## src/rtl/drum_pkg.sv

```systemverilog
`default_nettype none
// ----------------------------------------------------------------------------
// Module   : drum_pkg
// Brief    : Shared channel state encoding, default constants and level
//            saturation helper for the drum-pad hit detector.
// Revision : 1.0
// ----------------------------------------------------------------------------
package drum_pkg;

    localparam int MIN_DELTA = 5;
    localparam int LEVEL_W   = 7;
    localparam int CAL_LOG2  = 3;

    typedef enum logic [2:0] {
        ST_CAL     = 3'd0,
        ST_IDLE    = 3'd1,
        ST_ATTACK  = 3'd2,
        ST_REPORT  = 3'd3,
        ST_HOLDOFF = 3'd4,
        ST_REARM   = 3'd5
    } state_t;

    // Clamp x to the largest value representable in w bits.
    function automatic logic [31:0] sat_level(input logic [31:0] x, input int w);
        logic [31:0] lim;
        lim = (32'd1 << w) - 32'd1;
        return (x > lim) ? lim : x;
    endfunction

endpackage
`default_nettype wire

```

## src/rtl/drum_hit_channel.sv

```systemverilog
`default_nettype none
// ----------------------------------------------------------------------------
// Module   : drum_hit_channel
// Brief    : One sensor channel: baseline calibration, live level and
//            peak-hold hit detection with retrigger holdoff.
// Revision : 1.0
// ----------------------------------------------------------------------------
module drum_hit_channel #(
    parameter int SW          = 8,
    parameter int LEVEL_W     = drum_pkg::LEVEL_W,
    parameter int MIN_DELTA   = drum_pkg::MIN_DELTA,
    parameter int CAL_LOG2    = drum_pkg::CAL_LOG2,
    parameter int HOLDOFF_SMP = 4
) (
    input  logic               clk,
    input  logic               rst_n,
    input  logic               i_calibrate,
    input  logic               i_valid,
    input  logic [SW-1:0]      i_sample,
    output logic               o_busy,
    output logic               o_indicator,
    output logic [LEVEL_W-1:0] o_level,
    output logic               o_hit_valid,
    output logic [LEVEL_W-1:0] o_hit_level
);
    import drum_pkg::*;

    localparam int ACC_W = SW + CAL_LOG2;
    localparam int HW    = $clog2(HOLDOFF_SMP + 2);
    localparam logic [CAL_LOG2:0] c_CAL_LAST  = (CAL_LOG2+1)'((1 << CAL_LOG2) - 1);
    localparam logic [HW-1:0]     c_HOLD_INIT = HW'(HOLDOFF_SMP);

    state_t               r_state, w_state_nxt;
    logic [SW-1:0]        r_thr;
    logic [ACC_W-1:0]     r_acc;
    logic [CAL_LOG2:0]    r_cnt;
    logic [SW-1:0]        r_peak, w_peak_nxt;
    logic [HW-1:0]        r_hold, w_hold_nxt;
    logic                 r_ind;
    logic [LEVEL_W-1:0]   r_level;
    logic                 r_hit_valid;
    logic [LEVEL_W-1:0]   r_hit_level;

    logic [SW-1:0]        w_delta;
    logic                 w_above;
    logic [LEVEL_W-1:0]   w_level;
    logic [LEVEL_W-1:0]   w_peak_level;
    logic [ACC_W-1:0]     w_acc_sum;
    logic                 w_report;

    assign w_delta      = (i_sample > r_thr) ? (i_sample - r_thr) : '0;
    assign w_above      = (32'(w_delta) > MIN_DELTA);
    assign w_level      = LEVEL_W'(sat_level(32'(w_delta), LEVEL_W));
    assign w_peak_level = LEVEL_W'(sat_level(32'(r_peak), LEVEL_W));
    assign w_acc_sum    = r_acc + ACC_W'(i_sample);
    // A calibrate pulse landing in the report cycle suppresses that hit.
    assign w_report     = (r_state == ST_REPORT) && !i_calibrate;

    always_comb begin
        w_state_nxt = r_state;
        w_peak_nxt  = r_peak;
        w_hold_nxt  = r_hold;
        if (i_calibrate) begin
            w_state_nxt = ST_CAL;
        end else begin
            case (r_state)
                ST_CAL: begin
                    if (i_valid && (r_cnt == c_CAL_LAST)) w_state_nxt = ST_IDLE;
                end
                ST_IDLE: begin
                    if (i_valid && w_above) begin
                        w_state_nxt = ST_ATTACK;
                        w_peak_nxt  = w_delta;
                    end
                end
                ST_ATTACK: begin
                    if (i_valid) begin
                        if (w_above && (w_delta >= r_peak)) w_peak_nxt  = w_delta;
                        else                                w_state_nxt = ST_REPORT;
                    end
                end
                ST_REPORT: begin
                    w_hold_nxt  = c_HOLD_INIT;
                    w_state_nxt = ST_HOLDOFF;
                end
                ST_HOLDOFF: begin
                    if (i_valid) begin
                        if (r_hold <= HW'(1)) begin
                            w_hold_nxt  = '0;
                            w_state_nxt = ST_REARM;
                        end else begin
                            w_hold_nxt  = r_hold - HW'(1);
                        end
                    end
                end
                ST_REARM: begin
                    if (i_valid && !w_above) w_state_nxt = ST_IDLE;
                end
                default: w_state_nxt = ST_IDLE;
            endcase
        end
    end

    always_ff @(posedge clk) begin
        if (!rst_n) begin
            r_state     <= ST_IDLE;
            r_thr       <= '0;
            r_acc       <= '0;
            r_cnt       <= '0;
            r_peak      <= '0;
            r_hold      <= '0;
            r_ind       <= 1'b0;
            r_level     <= '0;
            r_hit_valid <= 1'b0;
            r_hit_level <= '0;
        end else begin
            r_state     <= w_state_nxt;
            r_peak      <= w_peak_nxt;
            r_hold      <= w_hold_nxt;
            r_hit_valid <= w_report;
            r_hit_level <= w_report ? w_peak_level : '0;
            if (i_calibrate) begin
                r_acc   <= '0;
                r_cnt   <= '0;
                r_ind   <= 1'b0;
                r_level <= '0;
            end else if (r_state == ST_CAL) begin
                r_ind   <= 1'b0;
                r_level <= '0;
                if (i_valid) begin
                    r_acc <= w_acc_sum;
                    r_cnt <= r_cnt + (CAL_LOG2+1)'(1);
                    if (r_cnt == c_CAL_LAST) r_thr <= SW'(w_acc_sum >> CAL_LOG2);
                end
            end else if (i_valid) begin
                r_ind   <= w_above;
                r_level <= w_above ? w_level : '0;
            end
        end
    end

    assign o_busy      = (r_state == ST_CAL);
    assign o_indicator = r_ind;
    assign o_level     = r_level;
    assign o_hit_valid = r_hit_valid;
    assign o_hit_level = r_hit_level;

endmodule
`default_nettype wire

```

## src/rtl/drum_hit_detector.sv

```systemverilog
`default_nettype none
// ----------------------------------------------------------------------------
// Module   : drum_hit_detector
// Brief    : Multi-channel drum-pad front end; one independent hit detector
//            per ADC channel, with a shared calibration busy flag.
// Revision : 1.0
// ----------------------------------------------------------------------------
module drum_hit_detector #(
    parameter int NUM_CH      = 2,
    parameter int DATA_W      = 16,
    parameter int SMP_MSB     = 9,
    parameter int SMP_LSB     = 2,
    parameter int LEVEL_W     = drum_pkg::LEVEL_W,
    parameter int MIN_DELTA   = drum_pkg::MIN_DELTA,
    parameter int CAL_LOG2    = drum_pkg::CAL_LOG2,
    parameter int HOLDOFF_SMP = 4
) (
    input  logic                      clk,
    input  logic                      rst_n,
    input  logic                      calibrate,
    input  logic                      data_valid,
    input  logic [NUM_CH*DATA_W-1:0]  data_in,
    output logic                      cal_busy,
    output logic [NUM_CH-1:0]         sound_indicator,
    output logic [NUM_CH*LEVEL_W-1:0] sound_level,
    output logic [NUM_CH-1:0]         hit_valid,
    output logic [NUM_CH*LEVEL_W-1:0] hit_level
);
    import drum_pkg::*;

    localparam int SW = SMP_MSB - SMP_LSB + 1;

    logic [NUM_CH-1:0] w_busy;
    // Bits outside the sample field are don't-care padding from the ADC.
    logic              w_unused_bits;

    assign w_unused_bits = ^data_in;

    for (genvar c = 0; c < NUM_CH; c++) begin : g_ch
        drum_hit_channel #(
            .SW          (SW),
            .LEVEL_W     (LEVEL_W),
            .MIN_DELTA   (MIN_DELTA),
            .CAL_LOG2    (CAL_LOG2),
            .HOLDOFF_SMP (HOLDOFF_SMP)
        ) u_ch (
            .clk         (clk),
            .rst_n       (rst_n),
            .i_calibrate (calibrate),
            .i_valid     (data_valid),
            .i_sample    (data_in[c*DATA_W+SMP_LSB +: SW]),
            .o_busy      (w_busy[c]),
            .o_indicator (sound_indicator[c]),
            .o_level     (sound_level[c*LEVEL_W +: LEVEL_W]),
            .o_hit_valid (hit_valid[c]),
            .o_hit_level (hit_level[c*LEVEL_W +: LEVEL_W])
        );
    end

    assign cal_busy = |w_busy;

endmodule
`default_nettype wire

```

## config.mk

```make
export PLATFORM = ihp-sg13g2
export DESIGN_NAME = drum_hit_detector
export DESIGN_NICKNAME = d
export VERILOG_FILES = /design/src/rtl/drum_pkg.sv /design/src/rtl/drum_hit_channel.sv /design/src/rtl/drum_hit_detector.sv
export SDC_FILE = /design/constraint.sdc
export NUM_CORES = 1
export LEC_CHECK = 0
export ABC_AREA = 1
export BUFFER_PORTS_ARGS = -buffer_cell sg13g2_buf_2
export CORE_MARGIN = 20
export CORE_UTILIZATION = 55
export CTS_CLUSTER_DIAMETER = 100
export DETAILED_ROUTE_END_ITERATION = 12
export GPL_TIMING_DRIVEN = 1
export PLACE_DENSITY = 0.77
export SKIP_LAST_GASP = 1
export SLEW_MARGIN = 30
export SYNTH_ARGS = -nofsm -noshare
export SYNTH_HDL_FRONTEND = slang
export SYNTH_HIERARCHICAL = 1
export SYNTH_SLANG_ARGS = --single-unit
```

## constraint.sdc

```tcl
create_clock -name clk -period 4.25 [get_ports clk]
set_clock_uncertainty 0.05 [all_clocks]
set_input_delay 0.85 -clock clk [delete_from_list [all_inputs] [get_ports clk]]
set_output_delay 0.85 -clock clk [all_outputs]
set_load 0.01 [all_outputs]
```

# Yosys cells after proc, flatten, opt, wreduce, memory -nomap -nowiden
# Cells that the tools add are included.
dict set report word_totals {
  ff_bits 106
  input_bits 36
  out_inout_bits 33
  elab_cells 163
}
dict set report op_classes {
  add_sub_neg 8
  n_lt_le_gt_ge 12
  eq_ne 42
  muxes 40
  bitwise_logic 2
  reduce_logical 37
}
# op n
set ops {}
lappend ops {{8-bit two-way mux} 8}
lappend ops {{3-bit two-way mux} 18}
lappend ops {{7-bit two-way mux} 6}
lappend ops {{3-bit case mux with 6 select lines} 2}
lappend ops {{8-bit by 7-bit > comparator with 1-bit output (second input constant)} 4}
lappend ops {{8-bit case mux with 2 select lines} 2}
lappend ops {{7-bit AND reduction} 4}
lappend ops {{3-bit != test (second input constant)} 8}
lappend ops {{11-bit by 8-bit adder with 11-bit output} 2}
lappend ops {{3-bit by 2-bit != test with 1-bit output (second input constant)} 6}
lappend ops {{8-bit greater-or-equal comparator} 2}
lappend ops {{8-bit by 3-bit > comparator with 1-bit output (second input constant)} 2}
lappend ops {{8-bit > comparator} 2}
lappend ops {{2-bit by 1-bit != test with 1-bit output (second input constant)} 8}
lappend ops {{2-bit != test (second input constant)} 8}
lappend ops {{8-bit subtractor} 2}
lappend ops {{3-bit by 2-bit == test with 1-bit output (second input constant)} 4}
lappend ops {{3-bit == test (second input constant)} 4}
lappend ops {{3-bit case mux with 2 select lines} 2}
lappend ops {{1-bit logical AND} 10}
lappend ops {{5-bit AND reduction} 2}
lappend ops {{4-bit by 1-bit adder with 4-bit output (second input constant)} 2}
lappend ops {{4-bit by 3-bit == test with 1-bit output (second input constant)} 2}
lappend ops {{2-bit AND reduction} 4}
lappend ops {{12 further kinds} 27}

# Depth between registers and ports, before layout
dict set report depth {
  ltp_word 8
  depth_mapped 27
  ltp_nobuf 27
}

# Hierarchy
# The synthesis kept the hierarchy.
# mod instances cells_per_inst area_per_inst_um2 seq_area_each_um2
set by_module_without_submodules {}
lappend by_module_without_submodules {{drum_hit_channel (g_ch[1].u_ch)} 1 385 5502.9 2596.4}
lappend by_module_without_submodules {{drum_hit_channel (g_ch[0].u_ch)} 1 379 5401.3 2596.4}
lappend by_module_without_submodules {drum_hit_detector 1 3 25.4 0.0}

# Worst setup path after synthesis
# No wires, ideal clock.
dict set report synth_timing {
  path_type {input to register}
  start {input port data_in[6]}
  end {register g_ch[0].u_ch.r_peak[1]}
  setup_ps 129
  t_arrival_ps 2262
  required_time_ps 4071
  path_slack_ps 1809
  cell_stages 22
  path_buffers 0
  cell_sequence {inv_2 nand2_2 nor2b_2 nor2b_2 nand2_2 nand2_2 nand2_2 nand2_2 nand3_1 nand2_2 nand2_1 nand3_1 nor3_2 nor2_2 inv_2 nand2_2 inv_2 nor4_2 nand2_2 inv_4 nor2_1 nor3_1}
}
dict set report synth_between {
  elab_chain_len 6
  elab_cells_between_ends 14
  classes_between {add/sub (1); order compare (3); eq/ne (2); mux (5); reduce/logical (3)}
}
# item line
set synth_lines {}
lappend synth_lines {{start: declaration} drum_hit_detector.sv:22} ;# input logic [NUM_CH*DATA_W-1:0] data_in,
lappend synth_lines {{8-bit subtractor or 8-bit > comparator (tied branches)} drum_hit_channel.sv:51} ;# assign w_delta = (i_sample > r_thr) ? (i_sample - r_thr) : '0;
lappend synth_lines {{8-bit two-way mux *} drum_hit_channel.sv:51}
lappend synth_lines {{8-bit by 3-bit > comparator with 1-bit output or 8-bit greater-or-equal comparator (tied branches)} {drum_hit_channel.sv:52, drum_hit_channel.sv:78}}
lappend synth_lines {{1-bit logical AND, on equally long branches} {drum_hit_channel.sv:78, drum_hit_channel.sv:71}}
lappend synth_lines {{2-bit by 1-bit != test with 1-bit output (no line)} --}
lappend synth_lines {{5-bit AND reduction (no line)} --}
lappend synth_lines {{end signal: assignment} drum_hit_channel.sv:118} ;# r_peak <= w_peak_nxt;
lappend synth_lines {{end: declaration} drum_hit_channel.sv:37} ;# logic [SW-1:0] r_peak, w_peak_nxt;
# Mark *: on every way between the ends. The rest lies on a longest branch, timed or not. The select of a mux whose other input is x is not followed.
# A chain may end at the register's enable or synchronous reset.

# Worst setup path after layout
dict set report layout_timing {
  start {input port data_in[22]}
  end {register g_ch[1].u_ch.r_peak[0]}
}
dict set report layout_between {
  elab_chain_len 6
  elab_cells_between_ends 14
  classes_between {add/sub (1); order compare (3); eq/ne (2); mux (5); reduce/logical (3)}
}
# item line
set layout_lines {}
lappend layout_lines {{8-bit subtractor or 8-bit > comparator (tied branches)} drum_hit_channel.sv:51}
lappend layout_lines {{8-bit two-way mux *} drum_hit_channel.sv:51}
lappend layout_lines {{8-bit by 3-bit > comparator with 1-bit output or 8-bit greater-or-equal comparator (tied branches)} {drum_hit_channel.sv:52, drum_hit_channel.sv:78}}
lappend layout_lines {{1-bit logical AND, on equally long branches} {drum_hit_channel.sv:78, drum_hit_channel.sv:71}}
lappend layout_lines {{2-bit by 1-bit != test with 1-bit output (no line)} --}
lappend layout_lines {{5-bit AND reduction (no line)} --}
lappend layout_lines {{end signal: assignment} drum_hit_channel.sv:118}
lappend layout_lines {{end: declaration} drum_hit_channel.sv:37}
# Marks and branches as above.

==> impl_metrics.csv <==
group,metric,value,unit
min_path,min_path_type,"reg -> reg",
grt,antenna_found_initial,0,
power_and_ir_drop,vdd_drop_max,3270,µV
routing,viasPerCell,5.53,
clock_network,cts_tree,"done",
finish,multi_input_area,0.00499,mm²
synth,syn_avg_cell_area,14.3,µm²
floorplanning,die_w,181,µm
grt,grtUsagemetal4,0.000820,
clock_network,cts_root_buffer,"buf_8",
worst_setup_path,crit_required,4360,ps
clock_network,htreeDepth,4,
floorplanning,taps,0,
floorplanning,die-area,0.0328,mm²
min_path,holdPathStages,2,
synth,synth_ff_type,"dfrbpq_1",
grt,grt_pass1_vias,5173,
worst_setup_path,start_kind,"input port",
routing,drtAntennaViolNets,0,
finish,area_growth,18.9,%
grt,grt_max_degree,17,
clock_network,cts.clk_slew.worst_paths,30,ps
clock_network,cts_setup_buffers,0,
clock_network,insertion_delay,300,ps
synth,synth_cell_types,30,
clock_network,cts_made_buffers,17,
finish,final_area,0.0130,mm²
worst_setup_path,crit_top_cell,"nand2_2",
outcome,status,"complete, but fails checks",
routing,drc,0,
timing,max_freq,0.377,GHz
grt,grt.metal2_usage,0.208,
worst_setup_path,crit_path_end_kind,"register",
finish,antenna-diode-count,0,
timing,drv_slew,0,
grt,grt_first_pass_wirelength,31200,µm
clock_network,cts-hold-fix-buffers,0,
worst_setup_path,rr_worst_depth,22,
placement,io_buffer_count,52,
routing,vias,5274,
outcome,violations,"fanout limit",
synth,synth_cells,767,
synth,ys_ff_latch,106,
routing,totalWireLength,19300,µm
worst_setup_path,critPathKind,"in -> reg",
synth,synth_top_area_cell,"dfrbpq_1",
floorplanning,initial_core_util,0.571,
finish,nFillCells,994,
timing,hold_violations,0,
worst_setup_path,crit_chain,"buf_2 > inv_2 > nand2_1 > inv_1 > nor2_1 > nor2b_1 > nand3_1 > nand2_2 > nand2_2 > nand2_2 > nand2_2 > inv_4 > nand3_1 > nand3_1 > nor3_2 > inv_2 > nand2_2 > nand2_2 > and3_1 > nand2_2 > buf_1 > inv_4 > nor2_1 > nor3_2",
timing,worst_slew_margin_rel,0.876,
clock_network,cts.sinks,106,
synth,yosys-top-cells-area,"dfrbpq_1 48%, a21oi_1 7.5%, nand2_1 6.8%, nor2_1 5.8%, o21ai_1 5.1%",
worst_setup_path,slowest_delay,190,ps
power_and_ir_drop,power_density,194,mW/mm²
clock_network,cts.path.max_buffers,2,
routing,first_iter_violations,312,
run,maxCapViolations,0,
grt,grt.total_usage,0.0798,
routing,wire_per_inst,20.2,µm
floorplanning,rows,36,
worst_setup_path,crit_arrival,2770,ps
synth,yosys_warnings,5,
timing,min_period,2650,ps
timing,fanout_violations,1,
timing,rsz0062_at_grt,"false",
timing,setup_viol,0,
routing,first_pass_iters,5,
floorplanning,core,0.0191,mm²
finish,layout-drive-gt1-share,0.135,
synth,synth_top_cell_area_share,0.475,
finish,nNetsFinal,986,
grt,grtUsagemetal3,0.120,
power_and_ir_drop,total_leakage_power,442,nW
grt,grt_most_used_layer,"Metal2",
placement,gp_congestion,0.515,
finish,ff_latch_area,0.00519,mm²
placement,dpl_cell_area,0.0122,mm²
timing,min_period_over_period,0.624,
power_and_ir_drop,power,2.52,mW
placement,dp_hpwl,15300,µm
clock_network,cts_resized,0,
synth,synth_seq_area_share,0.475,
grt,grt_overflow,0,
worst_setup_path,cp_slowest_cell,"nand3_1",
timing,worstMarginPinSlew,311,ps
worst_setup_path,crit_fanout,8,
timing,fin_tns_setup,0,ps
floorplanning,die_y,181,µm
synth,syn_area,0.0109,mm²
floorplanning,io_pins,69,
cell usage in the layout, fill, tap and decap left out:
master | netlist | routed
a221oi_1 | 6 | 6
nand4_1 | 3 | 3
a22oi_1 | 9 | 9
a21oi_2 | 1 | 1
nor2b_2 | 5 | 5
o21ai_1 | 62 | 62
dfrbpq_1 | 106 | 106
nor3_1 | 22 | 22
nor3_2 | 10 | 10
nor4_1 | 2 | 2
buf_8 | 0 | 1
nand2_1 | 102 | 102
inv_2 | 10 | 10
nor2b_1 | 14 | 14
and3_1 | 3 | 3
nand2_2 | 26 | 26
nand3_1 | 25 | 25
nor4_2 | 1 | 1
inv_4 | 3 | 3
xnor2_1 | 23 | 23
buf_2 | 0 | 52
nand2b_1 | 14 | 14
a21o_1 | 2 | 2
buf_1 | 13 | 21
a21oi_1 | 90 | 90
and2_1 | 3 | 3
nor2_2 | 4 | 4
and4_1 | 1 | 1
tiehi | 2 | 106
buf_16 | 0 | 16
xor2_1 | 20 | 20
nor2_1 | 87 | 87
inv_1 | 98 | 104
sequential cells by signal, summed over array words and instances, names as in the netlist:
register	cells
g_ch.u_ch/o_hit_valid	2
g_ch.u_ch/r_hold	6
g_ch.u_ch/r_acc	22
g_ch.u_ch/o_hit_level	14
g_ch.u_ch/o_level	14
g_ch.u_ch/r_state	6
g_ch.u_ch/r_thr	16
g_ch.u_ch/r_peak	16
g_ch.u_ch/o_indicator	2
g_ch.u_ch/r_cnt	8
Yosys cell counts (5+ instances only):
cell	number
dfrbpq_1	106
nand2_1	102
inv_1	98
a21oi_1	90
nor2_1	87
o21ai_1	62
nand2_2	26
nand3_1	25
xnor2_1	23
nor3_1	22
xor2_1	20
nand2b_1	14
nor2b_1	14
buf_1	13
inv_2	10
nor3_2	10
a22oi_1	9
a221oi_1	6
nor2b_2	5
worst paths after layout:
| path | to | slack (ps) | startpoint |
|---|---|---|---|
| max | g_ch[1].u_ch/r_peak[0]$_SDFFE_PN0P_ | 1600 | data_in[22] |
| min | g_ch[1].u_ch/r_acc[0]$_SDFFE_PP0P_ | 240 | g_ch[1].u_ch/r_acc[0]$_SDFFE_PP0P_ |
| min reg2reg | g_ch[1].u_ch/r_acc[0]$_SDFFE_PP0P_ | 240 | g_ch[1].u_ch/r_acc[0]$_SDFFE_PP0P_ |
| max reg2reg | g_ch[1].u_ch/r_peak[0]$_SDFFE_PN0P_ | 2030 | g_ch[1].u_ch/r_thr[2]$_SDFFE_PN0P_ |
through the flow:
step / hold WS, ps / util / setup WS (ps) / cells
6_report: 243 / 0.679 / 1600 / 954
5_1_grt: 266 / 0.679 / 1390 / 954
4_1_cts: 241 / 0.679 / 1600 / 954
3_5_place_dp: 231 / 0.638 / 1310 / 931
3_3_place_gp: 226 / 0.638 / 1380 / 931
2_1_floorplan: 217 / - / 1810 / 871
area by class of cell:
type,instances,share of cell area
Sequential cell,106,0.400
Multi-Input combinational cell,535,0.384
Tie cell,106,0.0592
Clock buffer,17,0.0577
Inverter,111,0.0491
Timing Repair Buffer,73,0.0480
Clock inverter,6,0.00251
layer usage:
layer	routed length (µm)	up-vias	share of wire
Metal1	-	2839	-
Metal2	10600	2303	0.55
Metal3	8090	132	0.42
Metal4	608	0	0.031
Metal5	0	-	0
power breakdown:
group	switching, mW	total, mW	internal [mW]
Sequential	0.0197	1.42	1.40
Clock	0.292	0.859	0.568
Combinational	0.157	0.236	0.0793
worst max-delay path: cells and delay by family:
family                 cells  cell delay, ps
AND/OR/NAND/NOR           17            1430
buffers and inverters      7             460
cell families (layout without fill, tap and decap cells):
| family | Yosys count | after routing | synth area share |
|---|---|---|---|
| flops | 106 | 106 | 0.475 |
| simple gates | 322 | 322 | 0.253 |
| xor+xnor | 43 | 43 | 0.0571 |
| other cells | 2 | 106 | 0.00133 |
| compound gates | 170 | 170 | 0.147 |
| buf+inv | 124 | 207 | 0.0671 |
(Power assumes the default switching activity.)
